$ cat src/rtl/mips_multicycle_ctrl.sv
// Multicycle MIPS control unit.
// A Moore-style FSM steps the shared-memory, shared-ALU datapath through
// fetch, decode and the per-class execute/memory/writeback steps. Outputs
// follow the current state. Only ir_write/pc_en/instr_done react to
// mem_ready, and only pc_en reacts to zero. Reset forces every output low in
// the same cycle it is seen, so a write in flight is cut off at once.
module mips_multicycle_ctrl #(
  parameter bit MEM_WAIT_EN = 1'b1,
  parameter int STATE_W     = 4
) (
  input  logic               clk,
  input  logic               reset,
  input  logic [5:0]         op,
  input  logic [5:0]         funct,
  input  logic               zero,
  input  logic               mem_ready,
  output logic               pc_en,
  output logic               iord,
  output logic               mem_write,
  output logic               ir_write,
  output logic               reg_write,
  output logic               mem_to_reg,
  output logic               reg_dst,
  output logic               alu_src_a,
  output logic [1:0]         alu_src_b,
  output logic [1:0]         pc_src,
  output logic [2:0]         alu_control,
  output logic               instr_done,
  output logic               illegal_instr,
  output logic [STATE_W-1:0] dbg_state
);

  localparam logic [STATE_W-1:0] S_FETCH  = STATE_W'(4'd0);
  localparam logic [STATE_W-1:0] S_DECODE = STATE_W'(4'd1);
  localparam logic [STATE_W-1:0] S_MEMADR = STATE_W'(4'd2);
  localparam logic [STATE_W-1:0] S_MEMRD  = STATE_W'(4'd3);
  localparam logic [STATE_W-1:0] S_MEMWB  = STATE_W'(4'd4);
  localparam logic [STATE_W-1:0] S_MEMWR  = STATE_W'(4'd5);
  localparam logic [STATE_W-1:0] S_EXEC   = STATE_W'(4'd6);
  localparam logic [STATE_W-1:0] S_ALUWB  = STATE_W'(4'd7);
  localparam logic [STATE_W-1:0] S_BRANCH = STATE_W'(4'd8);
  localparam logic [STATE_W-1:0] S_ADDIEX = STATE_W'(4'd9);
  localparam logic [STATE_W-1:0] S_ADDIWB = STATE_W'(4'd10);
  localparam logic [STATE_W-1:0] S_JUMP   = STATE_W'(4'd11);

  localparam logic [5:0] OP_RTYPE = 6'b000000;
  localparam logic [5:0] OP_LW    = 6'b100011;
  localparam logic [5:0] OP_SW    = 6'b101011;
  localparam logic [5:0] OP_BEQ   = 6'b000100;
  localparam logic [5:0] OP_ADDI  = 6'b001000;
  localparam logic [5:0] OP_J     = 6'b000010;

  localparam logic [5:0] FN_ADD = 6'b100000;
  localparam logic [5:0] FN_SUB = 6'b100010;
  localparam logic [5:0] FN_AND = 6'b100100;
  localparam logic [5:0] FN_OR  = 6'b100101;
  localparam logic [5:0] FN_SLT = 6'b101010;

  localparam logic [2:0] ALU_ADD = 3'b010;
  localparam logic [2:0] ALU_SUB = 3'b110;
  localparam logic [2:0] ALU_AND = 3'b000;
  localparam logic [2:0] ALU_OR  = 3'b001;
  localparam logic [2:0] ALU_SLT = 3'b111;

  logic [STATE_W-1:0] state_q;
  logic [STATE_W-1:0] state_d;
  logic               rdy_s;
  logic               funct_legal_s;
  logic [2:0]         funct_alu_s;

  // With the wait handshake disabled, memory is treated as always ready.
  assign rdy_s = mem_ready | ~MEM_WAIT_EN;

  // The debug view reads zero while reset is held, like every other output.
  assign dbg_state = reset ? '0 : state_q;

  // R-type funct decode: ALU operation plus a legality flag used in DECODE.
  always_comb begin
    funct_legal_s = 1'b1;
    funct_alu_s   = ALU_ADD;
    case (funct)
      FN_ADD:  funct_alu_s = ALU_ADD;
      FN_SUB:  funct_alu_s = ALU_SUB;
      FN_AND:  funct_alu_s = ALU_AND;
      FN_OR:   funct_alu_s = ALU_OR;
      FN_SLT:  funct_alu_s = ALU_SLT;
      default: begin
        funct_legal_s = 1'b0;
        funct_alu_s   = ALU_ADD;
      end
    endcase
  end

  // Per-state datapath controls and next-state selection.
  always_comb begin
    state_d       = S_FETCH;
    pc_en         = 1'b0;
    iord          = 1'b0;
    mem_write     = 1'b0;
    ir_write      = 1'b0;
    reg_write     = 1'b0;
    mem_to_reg    = 1'b0;
    reg_dst       = 1'b0;
    alu_src_a     = 1'b0;
    alu_src_b     = 2'b00;
    pc_src        = 2'b00;
    alu_control   = 3'b000;
    instr_done    = 1'b0;
    illegal_instr = 1'b0;
    if (reset) begin
      state_d = S_FETCH;
    end else begin
      case (state_q)
        S_FETCH: begin
          alu_control = ALU_ADD;
          alu_src_b   = 2'b01;
          ir_write    = rdy_s;
          pc_en       = rdy_s;
          state_d     = rdy_s ? S_DECODE : S_FETCH;
        end
        S_DECODE: begin
          // Branch target is precomputed into ALUOut while decoding.
          alu_control = ALU_ADD;
          alu_src_b   = 2'b11;
          case (op)
            OP_LW, OP_SW: state_d = S_MEMADR;
            OP_BEQ:       state_d = S_BRANCH;
            OP_ADDI:      state_d = S_ADDIEX;
            OP_J:         state_d = S_JUMP;
            OP_RTYPE: begin
              if (funct_legal_s) begin
                state_d = S_EXEC;
              end else begin
                illegal_instr = 1'b1;
                instr_done    = 1'b1;
                state_d       = S_FETCH;
              end
            end
            default: begin
              illegal_instr = 1'b1;
              instr_done    = 1'b1;
              state_d       = S_FETCH;
            end
          endcase
        end
        S_MEMADR: begin
          alu_control = ALU_ADD;
          alu_src_a   = 1'b1;
          alu_src_b   = 2'b10;
          state_d     = (op == OP_LW) ? S_MEMRD : S_MEMWR;
        end
        S_MEMRD: begin
          alu_control = ALU_ADD;
          iord        = 1'b1;
          state_d     = rdy_s ? S_MEMWB : S_MEMRD;
        end
        S_MEMWB: begin
          alu_control = ALU_ADD;
          mem_to_reg  = 1'b1;
          reg_write   = 1'b1;
          instr_done  = 1'b1;
          state_d     = S_FETCH;
        end
        S_MEMWR: begin
          // The write strobe stays up until memory accepts it.
          alu_control = ALU_ADD;
          iord        = 1'b1;
          mem_write   = 1'b1;
          instr_done  = rdy_s;
          state_d     = rdy_s ? S_FETCH : S_MEMWR;
        end
        S_EXEC: begin
          alu_control = funct_alu_s;
          alu_src_a   = 1'b1;
          alu_src_b   = 2'b00;
          state_d     = S_ALUWB;
        end
        S_ALUWB: begin
          alu_control = ALU_ADD;
          reg_dst     = 1'b1;
          reg_write   = 1'b1;
          instr_done  = 1'b1;
          state_d     = S_FETCH;
        end
        S_BRANCH: begin
          alu_control = ALU_SUB;
          alu_src_a   = 1'b1;
          alu_src_b   = 2'b00;
          pc_src      = 2'b01;
          pc_en       = zero;
          instr_done  = 1'b1;
          state_d     = S_FETCH;
        end
        S_ADDIEX: begin
          alu_control = ALU_ADD;
          alu_src_a   = 1'b1;
          alu_src_b   = 2'b10;
          state_d     = S_ADDIWB;
        end
        S_ADDIWB: begin
          alu_control = ALU_ADD;
          reg_write   = 1'b1;
          instr_done  = 1'b1;
          state_d     = S_FETCH;
        end
        S_JUMP: begin
          alu_control = ALU_ADD;
          pc_src      = 2'b10;
          pc_en       = 1'b1;
          instr_done  = 1'b1;
          state_d     = S_FETCH;
        end
        default: begin
          // Unused codes recover to FETCH with everything held low.
          state_d = S_FETCH;
        end
      endcase
    end
  end

  // State register with synchronous reset to FETCH.
  always_ff @(posedge clk) begin
    if (reset) begin
      state_q <= S_FETCH;
    end else begin
      state_q <= state_d;
    end
  end

endmodule
$ cat config.mk
export PLATFORM = asap7
export DESIGN_NAME = mips_multicycle_ctrl
export DESIGN_NICKNAME = d
export VERILOG_FILES = /design/src/rtl/mips_multicycle_ctrl.sv
export SDC_FILE = /design/constraint.sdc
export NUM_CORES = 1
export LEC_CHECK = 0
export BUFFER_PORTS_ARGS = -buffer_cell BUFx2_ASAP7_75t_R
export CAP_MARGIN = 20
export CORE_AREA = 1 1 7.4 7.6
export CORNER = TC
export CTS_CLUSTER_SIZE = 10
export DETAILED_ROUTE_END_ITERATION = 7
export DIE_AREA = 0 0 8.4 8.6
export PLACE_DENSITY = 0.54
export SLEW_MARGIN = 10
export SYNTH_ARGS = -nofsm -noshare
export SYNTH_HDL_FRONTEND = slang
export SYNTH_SLANG_ARGS = --single-unit
$ cat constraint.sdc
# times in ps, capacitances in fF
create_clock -name clk -period 300 [get_ports clk]
set_input_delay 0 -clock clk [delete_from_list [all_inputs] [get_ports clk]]
set_output_delay 0 -clock clk [all_outputs]
set_load 1 [all_outputs]
Word level (Yosys, flattened, before mapping):

Cells that the tools add are included.

* bits in registers: 4
* input port bits: 16
* output and inout port bits: 21
* word-level logic and storage cells: 71

* equal/unequal tests: 21
* mux-type cells: 38
* reduce and logical (&&, ||, !) cells: 11

Operators by type and width (number)
* $eq A6 B6 Y1 const B: 7
* $pmux W4 S7: 1
* $mux W1: 21
* $pmux W4 S5: 1
* $eq A4 B3 Y1 const B: 4
* $eq A4 B4 Y1 const B: 4
* $mux W3: 5
* $reduce_or A5 Y1: 3
* $pmux W3 S4: 1
* $reduce_or A10 Y1: 1
* $pmux W3 S3: 1
* $eq A4 B2 Y1 const B: 2
* $eq A6 B2 Y1 const B: 1
* $eq A6 B3 Y1 const B: 1
* $eq A6 B4 Y1 const B: 1
* $logic_not A6 Y1: 1
* $pmux W1 S3: 2
* $pmux W2 S3: 1
* $reduce_or A2 Y1: 3
* $eq A4 B1 Y1 const B: 1
* $logic_not A4 Y1: 1
* $mux W2: 2
* $mux W4: 1
* $pmux W2 S2: 1
* 3 further kinds: 3

Longest topological paths before layout:

Gate-level depths: netlist of the first run.

* depth after elaboration: 7
* gate-level depth with buffers: 6
* depth with buffers taken out: 5

Worst setup path before layout of the first run:

No wires, ideal clock.

* path type: reg2reg
* from: register state_q[1]
* to: register state_q[1]
* library setup time: 19.9 ps
* arrival: 207.0 ps
* data required time: 280.1 ps
* setup slack: 73.2 ps
* stages on the path, launching flop included: 5
* buffers on the path: 1
* period minus slack after synthesis: 226.8 ps
* cell sequence: DFFHQNx1 BUFx2 AND4x1 AND4x1 OA31x2

* word-level cells in the longest chain between the ends: 2
* elaborated cells between the ends (all ways): 8
* those cells by class: 6 x eq/ne; 1 x mux; 1 x reduce/logical

RTL lines
* start, declared: RTL line 65 `logic [STATE_W-1:0] state_q;`
* start signal, assigned: RTL line 226 `state_q <= state_d;`
* $eq A4 B4 Y1 (tied with other cells): RTL line 113 `case (state_q)`
* $pmux W4 S7 (*): RTL line 113

Every way passes the cells marked *; elsewhere a longest branch is shown, timed or not.
A chain may end at the register's enable or synchronous reset.

Worst setup path in the final report of the first run:

* from: register state_q[1]
* to: output instr_done

* word-level cells in the longest chain between the ends: 4
* elaborated cells between the ends (all ways): 10
* those cells by class: 7 x eq/ne; 2 x mux; 1 x reduce/logical

RTL lines
* $eq A4 B4 Y1 or $eq A4 B3 Y1 (tied branches): RTL line 113
* $reduce_or A5 Y1 (no source line)
* $pmux W1 S3 (*): RTL line 113
* $mux W1 (*): RTL line 110 `if (reset) begin`
* end, declared: RTL line 28 `output logic instr_done,`

Marked as above.

==> impl_results.html, run 1 <==
<table>
<tr><th>Metric</th><th>Value</th></tr>
<tr><th colspan="2">Outcome</th></tr>
<tr><td>Run status</td><td>complete, no violations</td></tr>
<tr><th colspan="2">Clock network</th></tr>
<tr><td>Clk buf depth</td><td>2</td></tr>
<tr><td>Total CTS buffers</td><td>3</td></tr>
<tr><td>Worst skew pair latency</td><td>34 ps</td></tr>
<tr><td># resized after CTS</td><td>0</td></tr>
<tr><td>Post-CTS setup buffer count</td><td>0</td></tr>
<tr><td>Sinks on Clock Net</td><td>4</td></tr>
<tr><td>Hold Buf Count CTS</td><td>0</td></tr>
<tr><td>Clock root buffer master</td><td>BUFx2_ASAP7_75t_R</td></tr>
<tr><td>Clock-pin slew reported for the worst setup and hold paths after clock tree synthesis</td><td>around 10 ps</td></tr>
<tr><td>CTS tree</td><td>built</td></tr>
<tr><td>Maximum level of the CTS H-tree</td><td>1</td></tr>
<tr><th colspan="2">Detailed routing</th></tr>
<tr><td>Via density</td><td>6.02</td></tr>
<tr><td>Length of the first detailed-routing pass in iterations</td><td>2</td></tr>
<tr><td>Wirelength, routed</td><td>roughly 310 um</td></tr>
<tr><td>Average detailed-routed wire length per instance</td><td>approximately 1.6 um</td></tr>
<tr><td>Antenna Violating Nets Remaining</td><td>0</td></tr>
<tr><td>Routed via count</td><td>1179</td></tr>
<tr><td>Violation count after the first detailed-routing iteration</td><td>26</td></tr>
<tr><td>DRC violations left</td><td>0</td></tr>
<tr><th colspan="2">Placed design</th></tr>
<tr><td>Estimated wirelength of the detail-placed design</td><td>244 um</td></tr>
<tr><td>Placed standard-cell area</td><td>15.4 um^2</td></tr>
<tr><td>Last weighted congestion value of the routability-driven placer</td><td>0.486</td></tr>
<tr><td>Count of input and output buffers</td><td>36</td></tr>
<tr><th colspan="2">Timing</th></tr>
<tr><td>Relative max-transition margin</td><td>0.741</td></tr>
<tr><td>Worst-case clock skew</td><td>~1.5 ps</td></tr>
<tr><td>Sum Neg Setup Slack</td><td>0 ps</td></tr>
<tr><td>Achievable Freq</td><td>around 3700 MHz</td></tr>
<tr><td>Setup Viol. Count Final</td><td>0</td></tr>
<tr><td>Count of final max-slew check failures</td><td>0</td></tr>
<tr><td>Worst-Margin Slew</td><td>83.0 ps</td></tr>
<tr><td>Fraction of the cycle the final worst path needs</td><td>0.913</td></tr>
<tr><td>Unrepaired setup endpoints after global routing</td><td>no</td></tr>
<tr><td>Hold violation count in the final report</td><td>0</td></tr>
<tr><td>Fin crit period</td><td>274 ps</td></tr>
<tr><th colspan="2">Worst setup path</th></tr>
<tr><td>Cells on worst reg2reg path</td><td>4</td></tr>
<tr><td>Delay of the slowest cell on the worst path</td><td>76 ps</td></tr>
<tr><td>Arrival @ worst endpoint</td><td>274 ps</td></tr>
<tr><td>CP max stage cell</td><td>DFFHQNx1_ASAP7_75t_R</td></tr>
<tr><td>Count of buffer and inverter cells on the critical path</td><td>2</td></tr>
<tr><td>Worst Setup SP</td><td>state_q[1]</td></tr>
<tr><td>Kind of cell with the highest combined delay on the critical path</td><td>compound AO/OA/AOI/OAI gates</td></tr>
<tr><td>Reg-to-reg endpoint</td><td>state_q[1]</td></tr>
<tr><td>Max Fanout on Critical Path</td><td>9</td></tr>
<tr><td>Launching point of the worst reg2reg path</td><td>state_q[1]</td></tr>
<tr><td>Number of stages on the worst setup path</td><td>6</td></tr>
<tr><td>Worst Path Required</td><td>300 ps</td></tr>
<tr><td>CP Cell Sequence</td><td>BUFx3 &gt; NAND2x1 &gt; AO21x1 &gt; OA211x2 &gt; AO32x1 &gt; BUFx2</td></tr>
<tr><td>Worst Setup EP</td><td>instr_done</td></tr>
<tr><td>Element type at the critical path start</td><td>register</td></tr>
<tr><td>Category of the critical setup timing path</td><td>register to primary output</td></tr>
<tr><td>Flop-to-flop setup slack</td><td>66 ps</td></tr>
<tr><td>Category of the worst setup path capture point</td><td>primary output</td></tr>
<tr><th colspan="2">Yosys</th></tr>
<tr><td>Number of nets produced by synthesis</td><td>129</td></tr>
<tr><td>Gate count after technology mapping</td><td>113</td></tr>
<tr><td>Sequential cell area fraction in the yosys report</td><td>0.0988</td></tr>
<tr><td>Synthesized cell area</td><td>about 12 um^2</td></tr>
<tr><td>Post-synthesis area per instance</td><td>0.105 um^2</td></tr>
<tr><td>Synthesis warning total</td><td>1</td></tr>
<tr><td>Dominant synthesized flop cell</td><td>DFFHQNx1_ASAP7_75t_R</td></tr>
<tr><td>Async set or reset register ratio after synthesis</td><td>0</td></tr>
<tr><td>Register bit count reported by yosys</td><td>4</td></tr>
<tr><td>Distinct cell type count after synthesis</td><td>31</td></tr>
<tr><th colspan="2">Floorplanning</th></tr>
<tr><td>Cell Rows</td><td>24</td></tr>
<tr><td>Die boundary height</td><td>8.60 um</td></tr>
<tr><td>Die W</td><td>8.40 um</td></tr>
<tr><td>IO Pins</td><td>37</td></tr>
<tr><td>Core Region</td><td>about 41 um^2</td></tr>
<tr><td>Area of the die</td><td>a little over 70 um^2</td></tr>
<tr><td>Initial core utilization</td><td>0.286</td></tr>
<tr><th colspan="2">Global route</th></tr>
<tr><td>Number of global-route vias before repair</td><td>1183</td></tr>
<tr><td>Pin count of the biggest net entering global routing</td><td>22</td></tr>
<tr><td>Total routing usage reported by global routing</td><td>0.0548</td></tr>
<tr><td>Wire length of the first global-routing pass</td><td>511 um</td></tr>
<tr><td>Remaining global-route overflow</td><td>0</td></tr>
<tr><th colspan="2">Finish</th></tr>
<tr><td>Area Overhead vs Synth</td><td>32.0%</td></tr>
<tr><td>Net count, final</td><td>166</td></tr>
<tr><td>Combined flip-flop and latch cell area</td><td>1.17 um^2</td></tr>
<tr><td>Multi-input logic area</td><td>between 9 and 10 um^2</td></tr>
<tr><td>Largest register by flop count</td><td>state_q</td></tr>
<tr><td>Fill count</td><td>232</td></tr>
<tr><td>Final non-filler cell area</td><td>between 15 and 20 um^2</td></tr>
<tr><td>Largest registers</td><td>state_q: 4 flops</td></tr>
<tr><td>Number of antenna diodes</td><td>0</td></tr>
<tr><td>Fraction of layout cells with a size suffix above 1</td><td>0.466</td></tr>
<tr><td>Largest register FFs</td><td>4</td></tr>
<tr><th colspan="2">Min path</th></tr>
<tr><td>Min-Delay Path Class</td><td>input port to register</td></tr>
<tr><th colspan="2">Power and ir drop</th></tr>
<tr><td>Lkg Pwr</td><td>between 10 and 15 nW</td></tr>
<tr><td>Worst voltage drop across the vdd grid</td><td>~0.74 mV</td></tr>
<tr><td>PwrDens</td><td>4200 mW/mm^2</td></tr>
<tr><th colspan="2">Run</th></tr>
<tr><td>Reported max-cap violation count</td><td>0</td></tr>
</table>
-- worst register-to-register path, delay by kind of cell, from the launching register on --
| family | cells | stage delay [ps] |
|---|---|---|
| buffers and inverters | 1 | 38 |
| and+or+nand+nor | 2 | 75 |
| DFF | 1 | 76 |
| AOI/OAI and AO/OA | 1 | 34 |
-- final cells by class --
| cell class | count | share of cell area |
|---|---|---|
| inverters | 13 | 0.0374 |
| multi-input cells | 87 | 0.587 |
| repair buffers | 41 | 0.196 |
| flip-flops and latches | 4 | 0.0748 |
| well taps | 48 | 0.0898 |
| clock buffers | 3 | 0.0140 |
-- placed cells by master, fill, tap and decap left out --
master and instances:
BUFx2_ASAP7_75t_R 39, INVx1_ASAP7_75t_R 12, AND3x1_ASAP7_75t_R 12, AO21x1_ASAP7_75t_R 9
AND4x1_ASAP7_75t_R 8, NOR2x1_ASAP7_75t_R 7, OA211x2_ASAP7_75t_R 7, OR3x1_ASAP7_75t_R 6
AND2x2_ASAP7_75t_R 5, NAND2x1_ASAP7_75t_R 5, BUFx3_ASAP7_75t_R 5, AOI21x1_ASAP7_75t_R 4
DFFHQNx1_ASAP7_75t_R 4, AND4x2_ASAP7_75t_R 3, OA21x2_ASAP7_75t_R 3, OR5x1_ASAP7_75t_R 2
NOR3x1_ASAP7_75t_R 2, OAI21x1_ASAP7_75t_R 2, OR4x1_ASAP7_75t_R 2, OA31x2_ASAP7_75t_R 2
INVx2_ASAP7_75t_R 1, AND5x1_ASAP7_75t_R 1, AO22x1_ASAP7_75t_R 1, XOR2x1_ASAP7_75t_R 1
AO32x1_ASAP7_75t_R 1, OR2x2_ASAP7_75t_R 1, XOR2x2_ASAP7_75t_R 1, XNOR2x2_ASAP7_75t_R 1
AO222x2_ASAP7_75t_R 1
-- power breakdown --
| part | internal [mW] | leakage, nW | switching (mW) | total [mW] |
|---|---|---|---|---|
| sequential | 0.0168 | 0.885 | 0.000344 | 0.0172 |
| combinational | 0.0153 | 13.4 | 0.0167 | 0.0320 |
| clock | 0.0100 | 0.205 | 0.00628 | 0.0163 |
-- cells by family (layout without fill, tap and decap cells) --
kind of cell           after synthesis  in the layout  share of synthesized area
flip-flops                           4              4                     0.0988
AND/OR/NAND/NOR                     54             54                      0.440
AO/OA/AOI/OAI                       30             30                      0.294
XOR/XNOR                             3              3                     0.0420
buffers and inverters               22             57                      0.126
-- layer usage --
metal	wire (um)	GRT usage
M2	118	0.111
M3	145	0.108
M4	33	0.0290
M5	9	0.0193
M6	0	0
M7	0	0
-- per-stage QoR --
step	cells	utilization	hold WS (ps)	worst slack (ps)	total power, mW
finish	196	0.377	18.6	26.2	0.0655
global route	196	0.377	19.8	17.8	0.0684
CTS	196	0.377	18.0	25.9	0.0659
detailed placement	193	0.372	55.0	62.6	0.0496
global placement	193	0.372	54.4	63.5	0.0494
floorplan	113	-	14.5	73.2	0.0409
-- cell usage after synthesis, drive strengths merged, types with 3 or more instances --
cell type,instances,share of area
AND4,11,0.099
BUF,9,0.077
DFFHQN,4,0.099
AND2,5,0.037
OA21,3,0.026
OR3,6,0.044
AOI21,4,0.040
AND3,12,0.089
OA211,7,0.069
INV,13,0.049
NOR2,7,0.052
NAND2,5,0.037
AO21,9,0.067
-- how the worst min path moves through the flow --
stage | start | to | depth (start not counted)
detailed placement | reset | state_q[0] | 3
global placement | reset | state_q[0] | 3
global route | reset | state_q[0] | 3
finish | reset | state_q[0] | 3
CTS | reset | state_q[0] | 3
floorplan | mem_ready | ir_write | 1
(Power assumes the default switching activity.)
==> inputs of run 2 (changes only) <==
--- a/config.mk
+++ b/config.mk
@@ -7,12 +7,13 @@
 export LEC_CHECK = 0
 export BUFFER_PORTS_ARGS = -buffer_cell BUFx2_ASAP7_75t_R
 export CAP_MARGIN = 20
-export CORE_AREA = 1 1 7.4 7.6
+export CORE_AREA = 1 1 6.1 6.3
 export CORNER = TC
 export CTS_CLUSTER_SIZE = 10
 export DETAILED_ROUTE_END_ITERATION = 7
-export DIE_AREA = 0 0 8.4 8.6
-export PLACE_DENSITY = 0.54
+export DIE_AREA = 0 0 7.1 7.3
+export HOLD_SLACK_MARGIN = 15.0
+export PLACE_DENSITY = 0.77
 export SLEW_MARGIN = 10
 export SYNTH_ARGS = -nofsm -noshare
 export SYNTH_HDL_FRONTEND = slang
==> impl_results.html, run 2 (synthesized netlist as in run 1, its figures left out) <==
<table>
<tr><th>Metric</th><th>Value</th></tr>
<tr><th colspan="2">Worst setup path</th></tr>
<tr><td>Category of the worst setup path capture point</td><td>primary output</td></tr>
<tr><td>Category of the critical setup timing path</td><td>register to primary output</td></tr>
<tr><td>Element type at the critical path start</td><td>register</td></tr>
<tr><td>Arrival @ worst endpoint</td><td>266 ps</td></tr>
<tr><td>Worst Path Required</td><td>300 ps</td></tr>
<tr><td>Max Fanout on Critical Path</td><td>10</td></tr>
<tr><th colspan="2">Run</th></tr>
<tr><td>Reported max-cap violation count</td><td>0</td></tr>
<tr><th colspan="2">Finish</th></tr>
<tr><td>Multi-input logic area</td><td>9.16 um^2</td></tr>
<tr><td>Number of antenna diodes</td><td>0</td></tr>
<tr><td>Largest register by flop count</td><td>state_q</td></tr>
<tr><td>Commonest cells after routing, fill and taps aside</td><td>BUFx2_ASAP7_75t_R, INVx1_ASAP7_75t_R, AND3x1_ASAP7_75t_R</td></tr>
<tr><td>Commonest non-fill, non-tap cell in the layout</td><td>BUFx2_ASAP7_75t_R</td></tr>
<tr><td>Largest registers</td><td>state_q: 4 flops</td></tr>
<tr><td>Fill count</td><td>182</td></tr>
<tr><td>Area Overhead vs Synth</td><td>29.3%</td></tr>
<tr><td>Net count, final</td><td>165</td></tr>
<tr><td>Combined flip-flop and latch cell area</td><td>1.17 um^2</td></tr>
<tr><td>Largest register FFs</td><td>4</td></tr>
<tr><td>Fraction of layout cells with a size suffix above 1</td><td>0.463</td></tr>
<tr><th colspan="2">Timing</th></tr>
<tr><td>Hold violation count in the final report</td><td>0</td></tr>
<tr><td>Count of final max-slew check failures</td><td>0</td></tr>
<tr><td>Setup Viol. Count Final</td><td>0</td></tr>
<tr><td>Worst-case clock skew</td><td>approximately 1.3 ps</td></tr>
<tr><td>Achievable Freq</td><td>around 3800 MHz</td></tr>
<tr><td>Relative max-transition margin</td><td>0.657</td></tr>
<tr><td>Fin crit period</td><td>266 ps</td></tr>
<tr><td>Sum Neg Setup Slack</td><td>0 ps</td></tr>
<tr><td>Worst-Margin Slew</td><td>approximately 110 ps</td></tr>
<tr><td>Fraction of the cycle the final worst path needs</td><td>0.886</td></tr>
<tr><td>Hold Slack</td><td>16.6 ps</td></tr>
<tr><td>Unrepaired setup endpoints after global routing</td><td>no</td></tr>
<tr><th colspan="2">Placed design</th></tr>
<tr><td>Last weighted congestion value of the routability-driven placer</td><td>0.508</td></tr>
<tr><td>Estimated wirelength of the detail-placed design</td><td>between 200 and 250 um</td></tr>
<tr><td>Count of input and output buffers</td><td>36</td></tr>
<tr><th colspan="2">Detailed routing</th></tr>
<tr><td>Antenna Violating Nets Remaining</td><td>0</td></tr>
<tr><td>Wire length on M2</td><td>106 um</td></tr>
<tr><td>Violation count after the first detailed-routing iteration</td><td>55</td></tr>
<tr><td>Wirelength, routed</td><td>297 um</td></tr>
<tr><td>Length of the first detailed-routing pass in iterations</td><td>2</td></tr>
<tr><td>Wire length on M3</td><td>141 um</td></tr>
<tr><td>Highest metal layer with signal wires</td><td>M5</td></tr>
<tr><td>Average detailed-routed wire length per instance</td><td>1.61 um</td></tr>
<tr><td>WL M4</td><td>between 40 and 50 um</td></tr>
<tr><td>Via density</td><td>about 6.4</td></tr>
<tr><td>DRC violations left</td><td>0</td></tr>
<tr><td>Routed via count</td><td>1185</td></tr>
<tr><th colspan="2">Floorplanning</th></tr>
<tr><td>Die W</td><td>7.10 um</td></tr>
<tr><td>Cell Rows</td><td>19</td></tr>
<tr><td>Initial core utilization</td><td>0.458</td></tr>
<tr><td>Die boundary height</td><td>~7.3 um</td></tr>
<tr><td>Core Region</td><td>25.8 um^2</td></tr>
<tr><td>Area of the die</td><td>51.8 um^2</td></tr>
<tr><td>IO Pins</td><td>37</td></tr>
<tr><th colspan="2">Global route</th></tr>
<tr><td>Number of global-route vias before repair</td><td>1135</td></tr>
<tr><td>Remaining global-route overflow</td><td>0</td></tr>
<tr><td>Pin count of the biggest net entering global routing</td><td>18</td></tr>
<tr><td>Wire length of the first global-routing pass</td><td>487 um</td></tr>
<tr><td>Total routing usage reported by global routing</td><td>0.0719</td></tr>
<tr><th colspan="2">Clock network</th></tr>
<tr><td># resized after CTS</td><td>0</td></tr>
<tr><td>Post-CTS setup buffer count</td><td>0</td></tr>
<tr><td>Maximum level of the CTS H-tree</td><td>1</td></tr>
<tr><td>Worst skew pair latency</td><td>34 ps</td></tr>
<tr><td>Clk buf depth</td><td>2</td></tr>
<tr><td>CTS tree</td><td>built</td></tr>
<tr><td>Total CTS buffers</td><td>3</td></tr>
<tr><td>Hold Buf Count CTS</td><td>0</td></tr>
<tr><td>Clock root buffer master</td><td>BUFx2_ASAP7_75t_R</td></tr>
<tr><td>Sinks on Clock Net</td><td>4</td></tr>
<tr><td>Clock-pin slew reported for the worst setup and hold paths after clock tree synthesis</td><td>10 ps</td></tr>
<tr><th colspan="2">Power and ir drop</th></tr>
<tr><td>Worst voltage drop across the vdd grid</td><td>approximately 2.5 mV</td></tr>
<tr><td>Total chip power</td><td>0.0658 mW</td></tr>
<tr><td>PwrDens</td><td>4310 mW/mm^2</td></tr>
<tr><td>Lkg Pwr</td><td>approximately 14 nW</td></tr>
<tr><th colspan="2">Min path</th></tr>
<tr><td>Min-Delay Path Class</td><td>input port to register</td></tr>
<tr><th colspan="2">Outcome</th></tr>
<tr><td>Run status</td><td>complete, no violations</td></tr>
</table>
[run 2: changes by cell type in the layout (fill, tap and decap cells not counted)]
cell / previous run / this run
BUFx6f_ASAP7_75t_R: 0 / 1
BUFx3_ASAP7_75t_R: 5 / 3
[run 2: area by class of cell]
class	count	area share
repair buffers	40	0.199
inverters	13	0.0382
multi-input cells	87	0.600
well taps	38	0.0726
clock buffers	3	0.0143
flip-flops and latches	4	0.0764
[run 2: per-layer routing]
layer  track usage  vias to the layer above
M1               -                      483
M2           0.150                      587
M3           0.148                       98
M4          0.0349                       17
M5          0.0154                        0
M6               0                        0
M7               0                        -
[run 2: critical path: stages, from the launching register on]
cell and delay [ps]:
DFFHQNx1_ASAP7_75t_R 52, INVx1_ASAP7_75t_R 43, NAND2x1_ASAP7_75t_R 20, AO21x1_ASAP7_75t_R 25, OA211x2_ASAP7_75t_R 37, AO32x1_ASAP7_75t_R 31, BUFx2_ASAP7_75t_R 20
[run 2: path summary, 6_finish.rpt]
check                                 from    endpoint  slack [ps]  depth (start not counted)
worst max-delay path            state_q[0]  instr_done          34                          6
worst min-delay path                 reset  state_q[0]          17                          3
worst max register to register  state_q[3]  state_q[1]          66                          4
worst min register to register  state_q[3]  state_q[0]          95                          1
[run 2: per-stage QoR]
step / instance area, um^2 / setup slack (ps) / utilization / std cells
2_1_floorplan: 11.8 / 73.2 / - / 113
3_3_place_gp: 15.0 / 64.1 / 0.584 / 182
3_5_place_dp: 15.0 / 63.8 / 0.584 / 182
4_1_cts: 15.3 / 34.6 / 0.593 / 185
5_1_grt: 15.3 / 25.0 / 0.593 / 185
6_report: 15.3 / 34.3 / 0.593 / 185
[run 2: power breakdown]
part	switching (mW)	internal, mW
Sequential	0.000759	0.0168
Combinational	0.0164	0.0155
Clock	0.00625	0.0100
==> inputs of run 3 (changes only) <==
--- a/config.mk
+++ b/config.mk
@@ -12,6 +12,7 @@
 export CTS_CLUSTER_SIZE = 10
 export DETAILED_ROUTE_END_ITERATION = 7
 export DIE_AREA = 0 0 7.1 7.3
+export GPL_TIMING_DRIVEN = 0
 export HOLD_SLACK_MARGIN = 15.0
 export PLACE_DENSITY = 0.77
 export SLEW_MARGIN = 10
==> impl_results.html, run 3 (synthesized netlist as in run 1, its figures left out) <==
<table>
<tr><th>Metric</th><th>Value</th></tr>
<tr><th colspan="2">Placed design</th></tr>
<tr><td>Last weighted congestion value of the routability-driven placer</td><td>between 0.5 and 0.6</td></tr>
<tr><td>Worst Setup Slack post-DPL</td><td>56.0 ps</td></tr>
<tr><td>Count of input and output buffers</td><td>33</td></tr>
<tr><td>Estimated wirelength of the detail-placed design</td><td>237 um</td></tr>
<tr><td>Number of placed cells counting well taps</td><td>184</td></tr>
<tr><td>Placed standard-cell area</td><td>between 15 and 20 um^2</td></tr>
<tr><th colspan="2">Worst setup path</th></tr>
<tr><td>Delay of the slowest cell on the worst path</td><td>58 ps</td></tr>
<tr><td>Worst Setup SP</td><td>state_q[2]</td></tr>
<tr><td>Arrival @ worst endpoint</td><td>roughly 260 ps</td></tr>
<tr><td>Element type at the critical path start</td><td>register</td></tr>
<tr><td>Number of stages on the worst setup path</td><td>5</td></tr>
<tr><td>Flop-to-flop setup slack</td><td>59 ps</td></tr>
<tr><td>Worst Path Required</td><td>roughly 300 ps</td></tr>
<tr><td>Reg-to-reg endpoint</td><td>state_q[1]</td></tr>
<tr><td>CP max stage cell</td><td>DFFHQNx1_ASAP7_75t_R</td></tr>
<tr><td>Category of the worst setup path capture point</td><td>primary output</td></tr>
<tr><td>CP Cell Sequence</td><td>BUFx2 &gt; BUFx2 &gt; XOR2x2 &gt; AND4x1 &gt; BUFx2</td></tr>
<tr><td>Launching point of the worst reg2reg path</td><td>state_q[1]</td></tr>
<tr><td>Cells on worst reg2reg path</td><td>4</td></tr>
<tr><td>Category of the critical setup timing path</td><td>register to primary output</td></tr>
<tr><td>Kind of cell with the highest combined delay on the critical path</td><td>buffers and inverters</td></tr>
<tr><td>Count of buffer and inverter cells on the critical path</td><td>3</td></tr>
<tr><td>Crit path top cell by count</td><td>BUFx2_ASAP7_75t_R</td></tr>
<tr><td>Max Fanout on Critical Path</td><td>10</td></tr>
<tr><td>Worst Setup EP</td><td>iord</td></tr>
<tr><th colspan="2">Timing</th></tr>
<tr><td>Unrepaired setup endpoints after global routing</td><td>no</td></tr>
<tr><td>Relative max-transition margin</td><td>0.763</td></tr>
<tr><td>Setup Viol. Count Final</td><td>0</td></tr>
<tr><td>Sum Neg Setup Slack</td><td>0 ps</td></tr>
<tr><td>Slack of the critical path</td><td>37.9 ps</td></tr>
<tr><td>Fin crit period</td><td>262 ps</td></tr>
<tr><td>Hold violation count in the final report</td><td>0</td></tr>
<tr><td>Worst-Margin Slew</td><td>75.9 ps</td></tr>
<tr><td>Worst-case clock skew</td><td>1.10 ps</td></tr>
<tr><td>Fraction of the cycle the final worst path needs</td><td>0.874</td></tr>
<tr><td>Achievable Freq</td><td>3820 MHz</td></tr>
<tr><td>Count of final max-slew check failures</td><td>0</td></tr>
<tr><th colspan="2">Finish</th></tr>
<tr><td>Final non-filler cell area</td><td>~16 um^2</td></tr>
<tr><td>Commonest cells after routing, fill and taps aside</td><td>BUFx2_ASAP7_75t_R, INVx1_ASAP7_75t_R, AND3x1_ASAP7_75t_R</td></tr>
<tr><td>Largest register FFs</td><td>4</td></tr>
<tr><td>Number of antenna diodes</td><td>0</td></tr>
<tr><td>Area Overhead vs Synth</td><td>32.2%</td></tr>
<tr><td>Largest registers</td><td>state_q: 4 flops</td></tr>
<tr><td>Net count, final</td><td>around 170</td></tr>
<tr><td>Number of cells in the finished layout apart from fillers</td><td>188</td></tr>
<tr><td>Fraction of layout cells with a size suffix above 1</td><td>0.473</td></tr>
<tr><td>Fin util</td><td>0.606</td></tr>
<tr><td>Commonest non-fill, non-tap cell in the layout</td><td>BUFx2_ASAP7_75t_R</td></tr>
<tr><td>Largest register by flop count</td><td>state_q</td></tr>
<tr><th colspan="2">Detailed routing</th></tr>
<tr><td>Antenna Violating Nets Remaining</td><td>0</td></tr>
<tr><td>Routed via count</td><td>approximately 1200</td></tr>
<tr><td>Via density</td><td>6.29</td></tr>
<tr><td>Average detailed-routed wire length per instance</td><td>between 1.5 and 2 um</td></tr>
<tr><td>DRC violations left</td><td>0</td></tr>
<tr><td>Wirelength, routed</td><td>292 um</td></tr>
<tr><td>Violation count after the first detailed-routing iteration</td><td>44</td></tr>
<tr><td>Length of the first detailed-routing pass in iterations</td><td>2</td></tr>
<tr><th colspan="2">Floorplanning</th></tr>
<tr><td>Core Region</td><td>25.8 um^2</td></tr>
<tr><td>IO Pins</td><td>37</td></tr>
<tr><td>Cell Rows</td><td>19</td></tr>
<tr><td>Die W</td><td>7.10 um</td></tr>
<tr><td>Die boundary height</td><td>about 7.3 um</td></tr>
<tr><td>Initial core utilization</td><td>0.458</td></tr>
<tr><td>Area of the die</td><td>51.8 um^2</td></tr>
<tr><th colspan="2">Clock network</th></tr>
<tr><td>Post-CTS setup buffer count</td><td>0</td></tr>
<tr><td>Total CTS buffers</td><td>3</td></tr>
<tr><td>Clock root buffer master</td><td>BUFx2_ASAP7_75t_R</td></tr>
<tr><td>Hold Buf Count CTS</td><td>1</td></tr>
<tr><td>Clock-pin slew reported for the worst setup and hold paths after clock tree synthesis</td><td>~10 ps</td></tr>
<tr><td>Clk buf depth</td><td>2</td></tr>
<tr><td>Worst skew pair latency</td><td>34 ps</td></tr>
<tr><td># resized after CTS</td><td>0</td></tr>
<tr><td>CTS tree</td><td>built</td></tr>
<tr><td>Sinks on Clock Net</td><td>4</td></tr>
<tr><td>Maximum level of the CTS H-tree</td><td>1</td></tr>
<tr><th colspan="2">Power and ir drop</th></tr>
<tr><td>PwrDens</td><td>around 4300 mW/mm^2</td></tr>
<tr><td>Lkg Pwr</td><td>14.9 nW</td></tr>
<tr><td>Worst voltage drop across the vdd grid</td><td>2.10 mV</td></tr>
<tr><th colspan="2">Min path</th></tr>
<tr><td>Min-Delay Path Class</td><td>input port to register</td></tr>
<tr><th colspan="2">Global route</th></tr>
<tr><td>Number of global-route vias before repair</td><td>1117</td></tr>
<tr><td>Pin count of the biggest net entering global routing</td><td>11</td></tr>
<tr><td>Total routing usage reported by global routing</td><td>0.0710</td></tr>
<tr><td>Wire length of the first global-routing pass</td><td>489 um</td></tr>
<tr><td>Remaining global-route overflow</td><td>0</td></tr>
<tr><th colspan="2">Run</th></tr>
<tr><td>Reported max-cap violation count</td><td>0</td></tr>
<tr><th colspan="2">Outcome</th></tr>
<tr><td>Run status</td><td>complete, no violations</td></tr>
</table>
-- run 3: cell count changes in the layout (fill, tap and decap cells not counted), sizes merged --
cell	previous run	this run
BUF	43	46
-- run 3: final cells by class --
class	instances	area, um^2
Fill cell	159	10.1
Sequential cell	4	1.17
Buffer	9	0.904
Clock buffer	3	0.219
Tap cell	38	1.11
Timing Repair Buffer	34	2.48
Multi-Input combinational cell	87	9.16
Inverter	13	0.583
-- run 3: worst register-to-register path, delay by kind of cell, from the launching register on --
family | cells | stage delay (ps)
AO/OA/AOI/OAI | 1 | 35
buffers and inverters | 1 | 45
flip-flops | 1 | 73
AND/OR/NAND/NOR | 2 | 77
-- run 3: how the worst min path moves through the flow --
stage	slack, ps	from	end	depth (start not counted)
2_1_floorplan	14	mem_ready	ir_write	1
3_3_place_gp	41	reset	state_q[0]	3
4_1_cts	21	reset	state_q[0]	4
6_report	22	reset	state_q[0]	4
3_5_place_dp	43	reset	state_q[0]	3
5_1_grt	23	op[0]	state_q[3]	4
-- run 3: through the flow --
| step | hold WS, ps | power [mW] |
|---|---|---|
| finish | 22.0 | 0.0665 |
| global route | 23.3 | 0.0690 |
| CTS | 21.3 | 0.0666 |
| detailed placement | 42.8 | 0.0501 |
| global placement | 41.3 | 0.0498 |
| floorplan | 14.5 | 0.0409 |
-- run 3: layer usage --
layer | wire (um) | global-route usage | vias up
M1 | - | - | 489
M2 | 105 | 0.147 | 611
M3 | 142 | 0.146 | 68
M4 | 34 | 0.0390 | 15
M5 | 9 | 0.0120 | 0
M6 | 0 | 0 | 0
M7 | 0 | 0 | -
-- run 3: report_power, final --
group | switching [mW] | total [mW] | internal, mW
Combinational | 0.0165 | 0.0328 | 0.0162
Clock | 0.00643 | 0.0165 | 0.0100
Sequential | 0.000451 | 0.0173 | 0.0168
